`src/rtl/mult_div_unit.sv`:
```
// rtl/mult_div_unit.sv - 32-bit signed Booth multiply / restoring divide producing HI and LO
module mult_div_unit (
   input  logic        clk,
   input  logic        reset,
   input  logic        start,
   input  logic        op,
   input  logic [31:0] a,
   input  logic [31:0] b,
   output logic        busy,
   output logic        done,
   output logic        div_zero,
   output logic [31:0] hi,
   output logic [31:0] lo
);

   typedef enum logic [1:0] {S_IDLE, S_MULT, S_DIV} state_t;

   state_t      state_q, state_d;
   logic [32:0] acc_q, acc_d;
   logic [31:0] q_q, q_d;
   logic [31:0] m_q, m_d;
   logic        qm1_q, qm1_d;
   logic [4:0]  count_q, count_d;
   logic        sign_q_q, sign_q_d;
   logic        sign_r_q, sign_r_d;
   logic [31:0] hi_q, hi_d;
   logic [31:0] lo_q, lo_d;
   logic        done_q, done_d;
   logic        div_zero_q, div_zero_d;
   logic        dz_pend_q, dz_pend_d;

   logic [32:0] m_ext;
   logic [32:0] booth_sum;
   logic [32:0] mult_acc;
   logic [31:0] mult_q;
   logic [32:0] r_sh;
   logic [32:0] trial;
   logic [32:0] div_r;
   logic [31:0] div_q;
   logic [31:0] abs_a;
   logic [31:0] abs_b;

   always_comb begin
      m_ext = {m_q[31], m_q};
      case ({q_q[0], qm1_q})
         2'b01:   booth_sum = acc_q + m_ext;
         2'b10:   booth_sum = acc_q - m_ext;
         default: booth_sum = acc_q;
      endcase
      mult_acc = {booth_sum[32], booth_sum[32:1]};
      mult_q   = {booth_sum[0], q_q[31:1]};

      // remainder never exceeds the divisor magnitude, so its low 32 bits suffice for the shift
      r_sh  = {acc_q[31:0], q_q[31]};
      trial = r_sh - {1'b0, m_q};
      div_r = trial[32] ? r_sh : trial;
      div_q = {q_q[30:0], ~trial[32]};

      abs_a = a[31] ? (~a + 32'd1) : a;
      abs_b = b[31] ? (~b + 32'd1) : b;
   end

   always_comb begin
      state_d    = state_q;
      acc_d      = acc_q;
      q_d        = q_q;
      m_d        = m_q;
      qm1_d      = qm1_q;
      count_d    = count_q;
      sign_q_d   = sign_q_q;
      sign_r_d   = sign_r_q;
      hi_d       = hi_q;
      lo_d       = lo_q;
      done_d     = 1'b0;
      div_zero_d = 1'b0;
      dz_pend_d  = 1'b0;

      case (state_q)
         S_IDLE: begin
            if (dz_pend_q) begin
               done_d     = 1'b1;
               div_zero_d = 1'b1;
            end else if (start) begin
               count_d = 5'd0;
               acc_d   = 33'd0;
               qm1_d   = 1'b0;
               if (!op) begin
                  state_d = S_MULT;
                  q_d     = b;
                  m_d     = a;
               end else if (b != 32'd0) begin
                  state_d  = S_DIV;
                  q_d      = abs_a;
                  m_d      = abs_b;
                  sign_q_d = a[31] ^ b[31];
                  sign_r_d = a[31];
               end else begin
                  dz_pend_d = 1'b1;
               end
            end
         end
         S_MULT: begin
            acc_d   = mult_acc;
            q_d     = mult_q;
            qm1_d   = q_q[0];
            count_d = count_q + 5'd1;
            if (count_q == 5'd31) begin
               hi_d    = mult_acc[31:0];
               lo_d    = mult_q;
               done_d  = 1'b1;
               state_d = S_IDLE;
            end
         end
         S_DIV: begin
            acc_d   = div_r;
            q_d     = div_q;
            count_d = count_q + 5'd1;
            if (count_q == 5'd31) begin
               lo_d    = sign_q_q ? (~div_q + 32'd1) : div_q;
               hi_d    = sign_r_q ? (~div_r[31:0] + 32'd1) : div_r[31:0];
               done_d  = 1'b1;
               state_d = S_IDLE;
            end
         end
         default: state_d = S_IDLE;
      endcase
   end

   always_ff @(posedge clk or negedge reset) begin
      if (!reset) begin
         state_q    <= S_IDLE;
         acc_q      <= 33'd0;
         q_q        <= 32'd0;
         m_q        <= 32'd0;
         qm1_q      <= 1'b0;
         count_q    <= 5'd0;
         sign_q_q   <= 1'b0;
         sign_r_q   <= 1'b0;
         hi_q       <= 32'd0;
         lo_q       <= 32'd0;
         done_q     <= 1'b0;
         div_zero_q <= 1'b0;
         dz_pend_q  <= 1'b0;
      end else begin
         state_q    <= state_d;
         acc_q      <= acc_d;
         q_q        <= q_d;
         m_q        <= m_d;
         qm1_q      <= qm1_d;
         count_q    <= count_d;
         sign_q_q   <= sign_q_d;
         sign_r_q   <= sign_r_d;
         hi_q       <= hi_d;
         lo_q       <= lo_d;
         done_q     <= done_d;
         div_zero_q <= div_zero_d;
         dz_pend_q  <= dz_pend_d;
      end
   end

   assign busy     = (state_q != S_IDLE);
   assign done     = done_q;
   assign div_zero = div_zero_q;
   assign hi       = hi_q;
   assign lo       = lo_q;

endmodule

```
`config.mk`:
```
export PLATFORM = ihp-sg13g2
export DESIGN_NAME = mult_div_unit
export DESIGN_NICKNAME = d
export VERILOG_FILES = /design/src/rtl/mult_div_unit.sv
export SDC_FILE = /design/constraint.sdc
export NUM_CORES = 1
export LEC_CHECK = 0
export BUFFER_PORTS_ARGS = -buffer_cell sg13g2_buf_4
export CAP_MARGIN = 10
export CORE_MARGIN = 22
export CORE_UTILIZATION = 45
export DETAILED_ROUTE_END_ITERATION = 8
export SYNTH_ARGS = -nofsm -noshare
export SYNTH_HDL_FRONTEND = slang
export SYNTH_SLANG_ARGS = --single-unit
```
`constraint.sdc`:
```
create_clock -name clk -period 3 [get_ports clk]
set_input_delay 0 -clock clk [delete_from_list [all_inputs] [get_ports clk]]
set_output_delay 0 -clock clk [all_outputs]
set_load 0.01 [all_outputs]
```
======== Yosys cells after proc, flatten, opt, wreduce, memory -nomap -nowiden ========
Cells that the tools add are included.
storage, ports and cells
  memory bits (writable) .................. 0
  memories kept ........................... 0
  output and inout bits ................... 67
  logic and storage cells ................. 99
  flip-flop bits (word level) ............. 174
  bits in read-only memories .............. 0
  input bits .............................. 68
  bits in latches ......................... 0
operators by class
  eq/ne operators ......................... 12
  div/mod/pow operators ................... 0
  reduce and logical (&&, ||, !) cells .... 16
  bitwise operators ....................... 7
  muxes and demuxes ....................... 43
  shifts and indexed selects .............. 0
  $lt $le $gt $ge ......................... 0
  add/sub/neg operators ................... 8
  $mul .................................... 0
operator list
  kind                                                                   count
  32-bit two-way mux                                                     14
  32-bit by 1-bit adder with 32-bit output, second input constant        4
  32-bit NOT                                                             4
  32-bit one-hot mux with 2 select lines                                 2
  33-bit two-way mux                                                     3
  33-bit one-hot mux with 3 select lines                                 1
  32-bit one-hot mux with 3 select lines                                 1
  33-bit one-hot mux with 2 select lines                                 1
  33-bit adder                                                           1
  33-bit by 32-bit subtractor with 33-bit output                         1
  33-bit subtractor                                                      1
  32-bit nonzero test                                                    1
  3-bit AND reduction                                                    4
  4-bit AND reduction                                                    3
  1-bit two-way mux                                                      10
  2-bit two-way mux                                                      5
  5-bit two-way mux                                                      2
  5-bit one-hot mux with 2 select lines                                  1
  2-bit inequality test, second input constant                           4
  2-bit nonzero test                                                     4
  5-bit by 1-bit adder with 5-bit output, second input constant          1
  5-bit equality test, second input constant                             1
  5-bit AND reduction                                                    1
  2-bit by 1-bit equality test with 1-bit output, second input constant  2
  10 further kinds                                                       14

======== Longest topological paths before layout ========
Gate-level depths: netlist (run 1).
  word-level depth ........................ 8
  gate-level depth with buffers ........... 26
  depth with buffers taken out ............ 17

======== Worst setup path after synthesis (run 1) ========
No wires, ideal clock.
  path type ............................... register to register
  start point ............................. register m_q[3]
  end point ............................... register acc_q[32]
  arrival time ............................ 2.760 ns
  path buffers ............................ 5
  period minus slack after synthesis ...... 2.898 ns
  stages on the path, launching flop included .. 22
  library setup time ...................... 0.138 ns
  data required time ...................... 2.862 ns
  path slack .............................. 0.102 ns
  cells stage by stage .................... dfrbpq_1 buf_16 nor4_2 nand4_1 buf_4 o21ai_1 xor2_1 xnor2_1 nor4_2 a221oi_1 buf_4 o21ai_1 a21oi_2 o21ai_1 buf_4 a221oi_1 nand2b_2 a22oi_1 and4_1 buf_4 mux2_1 a221oi_1
between the ends
  longest elaborated chain between the ends .. 3
  elaborated cells on any way between the ends .. 6
  classes of those cells .................. 3 x add/sub; 3 x mux
ends and longest elaborated chain
  item                                                                                 RTL line  RTL
  start, declared                                                                      21        logic [31:0] m_q, m_d;
  start signal, assigned                                                               148       m_q <= m_d;
  33-bit subtractor (tied with other cells)                                            47        2'b10: booth_sum = acc_q - m_ext;
  33-bit one-hot mux with 2 select lines / 33-bit two-way mux (equally long branches)  45, 56
  33-bit one-hot mux with 3 select lines (*)                                           78        case (state_q)
  end signal, assigned                                                                 132       acc_q <= 33'd0;
  end signal, assigned                                                                 146       acc_q <= acc_d;
  end, declared                                                                        19        logic [32:0] acc_q, acc_d;
Every way passes the cells marked *; elsewhere a longest branch is shown, timed or not.
A chain may end at the register's enable or synchronous reset.

======== Worst setup path in the final report (run 1) ========
  start point ............................. register acc_q[25]
  end point ............................... register hi_q[31] (netlist: hi[31])
between the ends
  longest elaborated chain between the ends .. 7
  elaborated cells on any way between the ends .. 11
  classes of those cells .................. 4 x add/sub; 6 x mux; 1 x bitwise
ends and longest elaborated chain
  item                                            RTL line  RTL
  33-bit by 32-bit subtractor with 33-bit output  55        trial = r_sh - {1'b0, m_q};
  33-bit two-way mux                              56        div_r = trial[32] ? r_sh : trial;
  32-bit NOT                                      120       hi_d = sign_r_q ? (~div_r[31:0] + 32'd1) : div_r[31:0];
  32-bit by 1-bit adder with 32-bit output        120
  32-bit two-way mux                              120
  32-bit two-way mux                              118       if (count_q == 5'd31) begin
  32-bit one-hot mux with 2 select lines (*)      78
  end signal, assigned                            153       hi_q <= hi_d;
  end, declared                                   26        logic [31:0] hi_q, hi_d;
Every way passes the cells marked *; elsewhere a longest branch is shown, timed or not. The select of a mux whose other input is x is not followed.

==> qor.csv, run 1 <==
metric,value,unit
instances_no_fill,3380,
layout_worst_path_cycle_share,112,%
multiInputGateArea,21300,um^2
postLayoutCellArea,41400,um^2
max-cap-violations,0,
clock_tree_from_tritoncts,done,
numClockSinks,174,
dr.first_iter.drc_count,1742,
synth-main-ff-cell,dfrbpq_1,
detail_route.wl_per_cell,28.5,um
dieArea,101000,um^2
cp_data_arrival_time,3.63,ns
timing.critical_path.mode_cell,a22oi_1,
floorplan.die.height,318,um
antenna_cells,0,
total_wire_length_after_detailed_routing,96500,um
post_synth.cell_area_avg,12.5,um^2
drive_gt1_share,12.3,%
fin_ws,-0.361,ns
number_of_design_rule_violations_left_after_detail_routing,0,
grt_setup_unrepaired,true,
synthesis.area,33800,um^2
core_outline_area,74500,um^2
cp_slowest_stage_delay,0.22,ns
vias,22000,
clockRootBuffer,buf_8,
measured_slew_at_the_worst_slew_check_pin,0.681,ns
finalNetCount,3436,
number_of_antenna_violations_at_the_first_check_in_global_routing,0,
place.detailed.instances,3083,
floorplan.initialDensity,45.4,%
seqCellArea,8550,um^2
synth.top_cells.by_count,"o21ai_1 (331), nand2_1 (318), nor2_1 (261)",
crit_path_top_delay_cell,o21ai_1,
grt_max_degree,17,
critical_path_start_type,flip-flop,
critical_path_class,reg2reg,
post-dp-hpwl,76000,um
placed_cell_area,36700,um^2
num-fill-cells,4269,
outcome,finished with violations,
antenna_left,0,
hold_violations,0,
cts_max_level,5,
synth_area_leader_cell,dfrbpq_1,
grt_use_total,12.0,%
n_tap_cell,0,
last_weighted_congestion_value_of_the_routability_driven_placer,0.565,
area_growth,22.5,%
post_layout_minimum_cycle_time,3.36,ns
clock_skew,0.0282,ns
grt_pass1_vias,20700,
sequence_of_cells_on_the_critical_path,"nand2b_1, or2_1, a221oi_1, buf_2, o21ai_1, nand3_1, buf_2, mux2_2, a21o_2, nor4_2, a22oi_1, a22oi_1, buf_1, nand4_1, buf_4, nor4_2, buf_8, nand4_1, o21ai_1, xnor2_1, a22oi_1, nand3_1",
io_buffer_count,134,
worst_ep_required_time,3.27,ns
timing.critical_path.max_delay_family,compound AO/OA/AOI/OAI gates,
dieWidth,318,um
floorplan.io_pins,135,
post_synth_inst_count,2693,
fanout_violations,1,
timing.critical_path.to_type,flip-flop,
tritoncts.num_buffers,49,
vias_per_cell,6.50,
clkLatencyLatePin,0.40,ns
synth_cell_type_count,42,
place_worst_setup_slack,-0.382,ns
layout.core_utilization,55.6,%
worstPathBufferInverterCount,5,
finalMaxSlewViolations,0,
failing_checks,"fanout limit, setup timing",
timing.critical_path.fanout_max,4,
max_freq,0.298,GHz
yosys_warnings,1,
clk_pin_slew_worst_paths,0.03,ns
overflow,0,
drt_pass1_iterations,5,
cts_max_path_buffers,3,
synth_fp_nets,2761,
timing.max_slew.rel_slack,72.8,%
floorplan.rows,72,
synth_top_cells_by_area,"dfrbpq_1 (25%), o21ai_1 (8.9%), xnor2_1 (7.0%)",
synth.ff_latch_count,174,
grt_first_pass_wirelength,144000,um
synth.most_common_cell,o21ai_1,
seq_area_frac_synth,25.2,%
hold_class,in2reg,
setup_violations,24,
top_cell_type_s_share_of_synthesized_area,25.2,%
==> kinds of logic (layout without fill, tap and decap cells) <==
kind of cell              Yosys count  count (layout)  share of synthesized area (%)
AOI/OAI and AO/OA                 715             715                           21.5
xor gates and xnor gates          271             271                           11.6
buffers and inverters             461            1148                           12.8
DFF                               174             174                           25.2
muxes                              33              33                           1.95
and+or+nand+nor                  1039            1039                           26.9
==> flip-flops by register name, indices dropped and copies added (netlist names) <==
signal	flops
sign_r_q	1
sign_q_q	1
done	1
acc_q	33
lo	32
qm1_q	1
q_q	32
state_q	2
count_q	5
m_q	32
div_zero	1
dz_pend_q	1
hi	32
==> path summary, 6_finish.rpt <==
kind | slack [ns] | to | cells after the start | startpoint
setup / recovery | -0.36 | hi[31] | 22 | acc_q[25]
hold / removal | 0.04 | m_q[6] | 5 | b[6]
setup reg to reg | -0.36 | hi[31] | 22 | acc_q[25]
hold reg to reg | 0.28 | hi[16] | 2 | hi[16]
max in group asynchronous | 1.95 | qm1_q | 5 | reset
min in group asynchronous | 0.37 | hi[20] | 3 | reset
==> per-layer routing <==
| metal | vias up | track usage [%] | routed length (um) |
|---|---|---|---|
| Metal5 | - | 0 | 188 |
| Metal4 | 23 | 0.796 | 7660 |
| Metal2 | 10200 | 29.1 | 45700 |
| Metal3 | 1120 | 19.3 | 42900 |
| Metal1 | 10600 | - | - |
==> worst reg2reg max path, delay by kind of cell (launching register included) <==
family | cells | stage delay, ns
multiplexers | 1 | 0.20
AND/OR/NAND/NOR | 8 | 1.03
flip-flops | 1 | 0.20
AO/OA/AOI/OAI | 7 | 1.06
XOR/XNOR | 1 | 0.13
buffers and inverters | 5 | 0.61
==> placed cells by master, fill, tap and decap left out, types with 18 or more instances in the layout <==
cell type,count
or3_1,18
inv_1,106
or2_1,33
dfrbpq_1,159
nor3_1,48
nand3_1,58
nor4_2,22
a21o_1,37
xor2_1,107
a221oi_1,83
buf_1,678
buf_16,18
nand2_1,306
a21oi_1,169
o21ai_1,331
a22oi_1,68
a21oi_2,22
dlygate4sd3_1,74
nor4_1,21
mux2_1,29
nor2b_1,38
nand4_1,28
xnor2_1,164
buf_2,66
or4_1,25
nor2_1,253
and2_1,33
buf_4,142
buf_8,55
nand2b_1,63
==> through the flow <==
stage | hold WS (ns) | TNS [ns]
after global routing | 0.00248 | -9.19
after detailed placement | 0.230 | -3.75
after CTS | 0.00277 | -1.09
final | 0.0398 | -4.35
after global placement | 0.229 | -2.31
after floorplan | 0.0970 | 0
==> what timing repair did <==
item | CTS | global route
resized for setup | 56 | 85
setup endpoints to repair | 24 | 98
pin swaps | 57 | 90
hold buffers | 75 | 3
setup buffers | 108 | 77
hold endpoints to repair | 50 | 3
==> final cells by class <==
type,instances,area share (%)
multi-input cells,2058,51.4
repair buffers,987,22.8
inverters,98,1.32
clock buffers,49,3.63
flip-flops and latches,174,20.7
clock inverters,14,0.184
Power of run 1 is not shown: default switching activity piles up to over one toggle a cycle in this logic, so the estimate is an artifact.
==> run 2: changes to the inputs <==
- clock period: 3 -> 3.3 ns (I/O delays scaled with it)
==> run 2 against run 1 <==
Effect of this change:
- the flow finishes with violations (fanout limit)
- via count shrank 5.1%
- cell count shrank 8.4%
- flip-flop and latch count is the same
- critical path depth is the same
- maximum frequency grew 3.2%
- sequential share of layout area grew 1.4 points
- critical endpoint unchanged
- largest cell class unchanged
==> qor.csv, run 2 (synthesized netlist as in run 1, its figures left out) <==
metric,value,unit,change
outcome,finished with violations,,unchanged
failing_checks,fanout limit,,"was fanout limit, setup timing"
vias,20800,,was 22000
grt_first_pass_wirelength,137000,um,was 144000 um
max-cap-violations,0,,unchanged
floorplan.die.height,318,um,unchanged
antenna_left,0,,unchanged
cp_slowest_stage_delay,0.33,ns,was 0.22 ns
dr.first_iter.drc_count,1679,,was 1742
registers.top_by_ff_count,acc_q,,unchanged
timing.max_slew.rel_slack,77.1,%,was 72.8%
grt_pass1_vias,19400,,was 20700
hold_class,in2reg,,unchanged
max_freq,0.307,GHz,was 0.298 GHz
cts_max_level,5,,unchanged
clkLatencyLatePin,0.40,ns,about the same
floorplan.rows,72,,unchanged
layout_commonest_cell,buf_1,,unchanged
detail_route.wl_per_cell,29.8,um,was 28.5 um
hold_violations,0,,unchanged
io_buffer_count,134,,unchanged
worstPathBufferInverterCount,6,,was 5
overflow,0,,unchanged
number_of_antenna_violations_at_the_first_check_in_global_routing,0,,unchanged
number_of_design_rule_violations_left_after_detail_routing,0,,unchanged
clk_pin_slew_worst_paths,0.03,ns,about the same
setup_violations,0,,was 24
grt_setup_unrepaired,true,,unchanged
timing.critical_path.fanout_max,5,,was 4
most-common-layout-cells,"buf_1 (449), o21ai_1 (331), nand2_1 (318), nor2_1 (257), a21oi_1 (181)",,"was buf_1 (678), o21ai_1 (331), nand2_1 (306), nor2_1 (253), a21oi_1 (169)"
floorplan.io_pins,135,,unchanged
layout.core_utilization,52.0,%,was 55.6%
largest_reg_flops,33,,unchanged
postLayoutCellArea,38700,um^2,was 41400 um^2
fanout_violations,1,,unchanged
dr_wl_metal3,41700,um,was 42900 um
dieArea,101000,um^2,unchanged
total_wire_length_after_detailed_routing,92300,um,was 96500 um
finalNetCount,3152,,was 3436
grt_use_total,11.5,%,was 12.0%
timing.critical_path.to_type,flip-flop,,unchanged
timing.critical_path.max_delay_family,simple AND/OR/NAND/NOR gates,,was compound AO/OA/AOI/OAI gates
grt_max_degree,17,,unchanged
num-fill-cells,4429,,was 4269
finalMaxSlewViolations,0,,unchanged
antenna_cells,0,,unchanged
crit_path_top_delay_cell,or4_1,,was o21ai_1
cts_max_path_buffers,3,,unchanged
wl_metal4,6390,um,was 7660 um
critical_path_class,reg2reg,,unchanged
sequence_of_cells_on_the_critical_path,"inv_2, buf_2, a21oi_1, or2_1, o21ai_1, or4_1, buf_8, a221oi_1, a21oi_2, buf_1, a21oi_2, buf_1, nor4_1, nor4_2, nand4_1, buf_2, nor4_2, nand4_1, o21ai_1, xnor2_1, a22oi_1, nand3_1",,"was nand2b_1, or2_1, a221oi_1, buf_2, o21ai_1, nand3_1, buf_2, mux2_2, a21o_2, nor4_2, a22oi_1, a22oi_1, buf_1, nand4_1, buf_4, nor4_2, buf_8, nand4_1, o21ai_1, xnor2_1, a22oi_1, nand3_1"
drt_pass1_iterations,5,,unchanged
clockRootBuffer,buf_8,,unchanged
core_outline_area,74500,um^2,unchanged
worst_ep_required_time,3.57,ns,was 3.27 ns
hold_ws,0.0385,ns,was 0.0398 ns
routedLengthmetal2,44100,um,was 45700 um
place.detailed.instances,2895,,was 3083
area_growth,14.6,%,was 22.5%
tritoncts.num_buffers,49,,unchanged
last_weighted_congestion_value_of_the_routability_driven_placer,0.553,,was 0.565
instances_no_fill,3096,,was 3380
post_layout_minimum_cycle_time,3.26,ns,was 3.36 ns
post-dp-hpwl,74200,um,was 76000 um
critical_path_start_type,flip-flop,,unchanged
n_tap_cell,0,,unchanged
dieWidth,318,um,unchanged
clock_tree_from_tritoncts,done,,unchanged
clock_skew,0.0150,ns,was 0.0282 ns
measured_slew_at_the_worst_slew_check_pin,0.573,ns,was 0.681 ns
drive_gt1_share,10.1,%,was 12.3%
numClockSinks,174,,unchanged
placed_cell_area,35200,um^2,was 36700 um^2
vias_per_cell,6.73,,was 6.50
cp_data_arrival_time,3.53,ns,was 3.63 ns
floorplan.initialDensity,45.4,%,unchanged
layout_worst_path_cycle_share,98.7,%,was 112%
[run 2: worst paths after layout]
path                              from         to  slack [ns]  cells after the start
max in group asynchronous        reset    m_q[17]        1.92                      6
worst min-delay path             b[23]    q_q[23]        0.04                      4
worst max-delay path            m_q[5]     hi[31]        0.04                     22
worst max register to register  m_q[5]     hi[31]        0.04                     22
worst min register to register  lo[10]     lo[10]        0.28                      2
min in group asynchronous        reset  acc_q[31]        0.23                      2
[run 2: metrics by stage]
| step | worst slack, ns | setup TNS (ns) |
|---|---|---|
| floorplan | 0.402 | 0 |
| global placement | 0.0730 | 0 |
| detailed placement | -0.119 | -0.119 |
| CTS | -0.0192 | -0.0192 |
| global route | -0.104 | -0.315 |
| finish | 0.0418 | 0 |
[run 2: final cells by class]
| type | count | area, um^2 | area share [%] |
|---|---|---|---|
| Timing Repair Buffer | 703 | 7000 | 18.1 |
| Inverter | 98 | 543 | 1.40 |
| Multi-Input combinational cell | 2058 | 21100 | 54.4 |
| Clock inverter | 14 | 76.2 | 0.197 |
| Sequential cell | 174 | 8540 | 22.1 |
| Clock buffer | 49 | 1500 | 3.88 |
[run 2: metal layers]
| metal | part of all wire, % | vias to the layer above | GRT usage (%) |
|---|---|---|---|
| Metal1 | - | 10000 | - |
| Metal2 | 48 | 9758 | 27.6 |
| Metal3 | 45 | 1042 | 18.7 |
| Metal4 | 6.9 | 14 | 0.440 |
| Metal5 | 0.12 | - | 0 |
[run 2: worst min-delay path: cells and delay by family]
family                 cells  cell delay [ns]
buffers and inverters      1             0.09
AOI/OAI and AO/OA          3             0.29
[run 2: timing repair]
item	4_1_cts	5_1_grt
gates cloned	0	0
endpoints found under the hold margin	49	0
endpoints found under the setup margin	3	48
resized for setup	3	52
pin swaps	4	64
hold buffers	78	0
setup buffers	1	61
Power of run 2 is left out for the same reason.
==> run 3: changes to the inputs <==
- ABC_AREA: default -> 1
- CELL_PAD_IN_SITES_DETAIL_PLACEMENT: default -> 0
- CELL_PAD_IN_SITES_GLOBAL_PLACEMENT: default -> 1
- PLACE_DENSITY_LB_ADDON: default -> 0.1
- RECOVER_POWER: default -> 100
==> run 3 against run 2 <==
Effect of this change:
- the flow finishes with violations (fanout limit, setup timing)
- cell count up 8.9%
- critical path depth up 31
- clock skew down 0.0072 ns
- hold slack worse by 0.0069 ns
- synthesized cell count down 8.3%
- final area down 1.6%
- flip-flop and latch count unchanged
- routed wire length down 9.5%
- setup slack worse by 0.97 ns
- global-route usage up 0.91 points
- non-clock buffer count up 324
- first-iteration DRC count down 35%
==> qor.csv, run 3 <==
metric,value,unit,change
outcome,finished with violations,,unchanged
failing_checks,"fanout limit, setup timing",,was fanout limit
synth-main-ff-cell,dfrbpq_1,,unchanged
crit_path_top_delay_cell,dfrbpq_2,,was or4_1
cts_max_level,5,,unchanged
r2r_start,m_q[0],,was m_q[5]
critical_path_cell_count,53,,was 22
number_of_design_rule_violations_left_after_detail_routing,0,,unchanged
synthXorXnorAreaFrac,5.43,%,was 11.6%
hold_class,in2reg,,unchanged
floorplan.rows,67,,was 72
synth.top_cells.by_count,"nor2_1 (401), a21oi_1 (316), nand2_1 (301)",,"was o21ai_1 (331), nand2_1 (318), nor2_1 (261)"
timing.critical_path.max_delay_family,simple AND/OR/NAND/NOR gates,,unchanged
clock_tree_from_tritoncts,done,,unchanged
synthesis.area,29100,um^2,was 33800 um^2
vias_per_cell,5.73,,was 6.73
timing.critical_path.to_type,flip-flop,,unchanged
tritoncts.num_buffers,49,,unchanged
layout_worst_path_cycle_share,128,%,was 98.7%
clkLatencyLatePin,0.38,ns,was 0.40 ns
setup_violations,60,,was 0
measured_slew_at_the_worst_slew_check_pin,0.394,ns,was 0.573 ns
io_buffer_count,134,,unchanged
instances_no_fill,3373,,was 3096
num-fill-cells,3771,,was 4429
grt_first_pass_wirelength,130000,um,was 137000 um
grt_pass1_vias,19400,,about the same
timing.critical_path.from,m_q[0],,was m_q[5]
cts_max_path_buffers,3,,unchanged
yosys.area_share.simple,29.5,%,was 26.9%
combinational_family_with_the_most_area_after_synthesis,simple AND/OR/NAND/NOR gates,,unchanged
synth_compound_gate_area_share,20.6,%,was 21.5%
synth.most_common_cell,nor2_1,,was o21ai_1
timing.critical_path.mode_cell,buf_1,,
floorplan.io_pins,135,,unchanged
registers.top_by_ff_count,acc_q,,unchanged
clockRootBuffer,buf_8,,unchanged
largest_reg_flops,33,,unchanged
number_of_antenna_violations_at_the_first_check_in_global_routing,1,,was 0
clock_skew,0.00784,ns,was 0.0150 ns
n_tap_cell,0,,unchanged
place.detailed.instances,3016,,was 2895
drive_gt1_share,14.0,%,was 10.1%
finalNetCount,3428,,was 3152
critical_path_class,reg2reg,,unchanged
regToRegSetupSlack,-0.93,ns,was 0.04 ns
fin_ws,-0.927,ns,was 0.0418 ns
cp_slowest_stage_delay,0.24,ns,was 0.33 ns
max-cap-violations,0,,unchanged
core_outline_area,64300,um^2,was 74500 um^2
clk_pin_slew_worst_paths,0.03,ns,about the same
numClockSinks,174,,unchanged
post_synth_inst_count,2469,,was 2693
yosys_warnings,1,,unchanged
total_leakage_power,1.84,uW,
critical_path_start_type,flip-flop,,unchanged
post_layout_minimum_cycle_time,4.23,ns,was 3.26 ns
timing.critical_path.fanout_max,3,,was 5
area_growth,30.8,%,was 14.6%
worstPathBufferInverterCount,25,,was 6
worst_ep_required_time,3.54,ns,was 3.57 ns
grt_setup_unrepaired,true,,unchanged
synth.mux.area_fraction,0.0623,%,was 1.95%
max_freq,0.237,GHz,was 0.307 GHz
worst_ir_drop_vdd,12.1,mV,
dieWidth,298,um,was 318 um
post-dp-hpwl,64200,um,was 74200 um
floorplan.die.height,298,um,was 318 um
r2r_end,hi[1],,was hi[31]
fanout_violations,1,,unchanged
cp_data_arrival_time,4.47,ns,was 3.53 ns
ff2ff_path_depth,53,,was 22
worst_setup_path_end,hi[1],,was hi[31]
synth_fp_nets,2537,,was 2761
timing.max_slew.rel_slack,84.3,%,was 77.1%
layout.core_utilization,59.2,%,was 52.0%
post_synth.cell_area_avg,11.8,um^2,was 12.5 um^2
hold_violations,0,,unchanged
last_weighted_congestion_value_of_the_routability_driven_placer,0.538,,was 0.553
total_wire_length_after_detailed_routing,83500,um,was 92300 um
pwr_density_cell,414,nW/um^2,
antenna_left,0,,unchanged
detail_route.wl_per_cell,24.7,um,was 29.8 um
vias,19300,,was 20800
overflow,0,,unchanged
grt_use_total,12.4,%,was 11.5%
synth_area_leader_cell,dfrbpq_1,,unchanged
most-common-layout-cells,"buf_1 (801), nor2_1 (360), inv_1 (296), a21oi_1 (264), nand2_1 (253)",,"was buf_1 (449), o21ai_1 (331), nand2_1 (318), nor2_1 (257), a21oi_1 (181)"
drt_pass1_iterations,4,,was 5
layout_commonest_cell,buf_1,,unchanged
synth_cell_type_count,37,,was 42
finalMaxSlewViolations,0,,unchanged
dieArea,89000,um^2,was 101000 um^2
floorplan.initialDensity,45.3,%,was 45.4%
top_cell_type_s_share_of_synthesized_area,29.3,%,was 25.2%
dr.first_iter.drc_count,1094,,was 1679
synth_top_cells_by_area,"dfrbpq_1 (29%), nor2_1 (10%), a21oi_1 (9.8%)",,"was dfrbpq_1 (25%), o21ai_1 (8.9%), xnor2_1 (7.0%)"
seq_area_frac_synth,29.3,%,was 25.2%
synth.ff_latch_count,174,,unchanged
grt_max_degree,17,,unchanged
[run 3: changes by cell type in the layout (fill, tap and decap cells not counted), moves of 51 or more]
cell	previous run	this run
o21ai_1	331	220
nor2_2	12	63
buf_1	449	801
xor2_1	107	14
nor2_1	257	360
nand2_2	5	83
nand3_1	58	112
a21oi_1	181	264
nand2_1	318	253
a221oi_1	83	28
xnor2_1	164	95
inv_1	107	296
buf_4	138	81
[run 3: kinds of logic (layout without fill, tap and decap cells)]
group                     after synthesis  count (layout)
muxes                                   1               1
buffers and inverters                 509            1412
DFF                                   174             174
xor gates and xnor gates              109             109
and+or+nand+nor                      1051            1051
AOI/OAI and AO/OA                     625             625
other                                   0               1
[run 3: timing repair]
item	in CTS	in global routing
setup buffers	278	82
endpoints found under the setup margin	53	152
hold endpoints to repair	47	2
hold buffers	66	2
resized for setup	82	152
pin swaps	36	101
[run 3: worst reg2reg max path: cells and delay by family, from the launching register on]
family | cells | stage delay (ns)
and+or+nand+nor | 25 | 1.75
buffers and inverters | 25 | 1.74
AOI/OAI and AO/OA | 3 | 0.32
DFF | 1 | 0.24
[run 3: worst min-delay path by stage]
stage	start	to	slack, ns	cells past startpoint
after floorplan	reset	acc_q[0]	0.1	0
after global placement	done	done	0.23	1
after detailed placement	done	done	0.23	1
after CTS	a[21]	m_q[21]	0.001	5
after global routing	a[21]	m_q[21]	0.02	5
final	a[21]	m_q[21]	0.03	5
[run 3: where the power goes]
part | internal [uW] | total [uW] | switching (uW)
clock network | 1450 | 2220 | 762
logic | 4080 | 9470 | 5390
registers | 3650 | 4060 | 417
total | 9180 | 15800 | 6570
[run 3: final cells by class]
cell class,count,area [um^2],share of cell area [%]
multi-input cells,1786,16900,44.4
repair buffers,1027,9160,24.1
flip-flops and latches,174,8530,22.4
inverters,322,1890,4.95
clock buffers,49,1500,3.95
clock inverters,14,76.2,0.200
diodes,1,5.44,0.0143
[run 3: per-stage QoR]
stage,power [uW],TNS [ns],hold slack (ns),setup slack [ns],instance area [um^2]
after floorplan,9510,-1.40,0.0970,-0.181,29200
after global placement,11800,-35.08,0.230,-0.729,33100
after detailed placement,11800,-42.64,0.227,-0.843,33100
after CTS,15200,-42.37,0.00106,-0.773,38000
after global routing,16900,-56.09,0.0155,-1.30,38100
final,15800,-31.28,0.0316,-0.927,38100
[run 3: layer usage]
| metal | track usage [%] | wire, um | up-vias |
|---|---|---|---|
| Metal1 | - | - | 9867 |
| Metal2 | 30.3 | 41800 | 8798 |
| Metal3 | 19.7 | 36900 | 667 |
| Metal4 | 0.508 | 4750 | 2 |
| Metal5 | 0 | 6 | - |
Power figures use the tool's default switching activity.
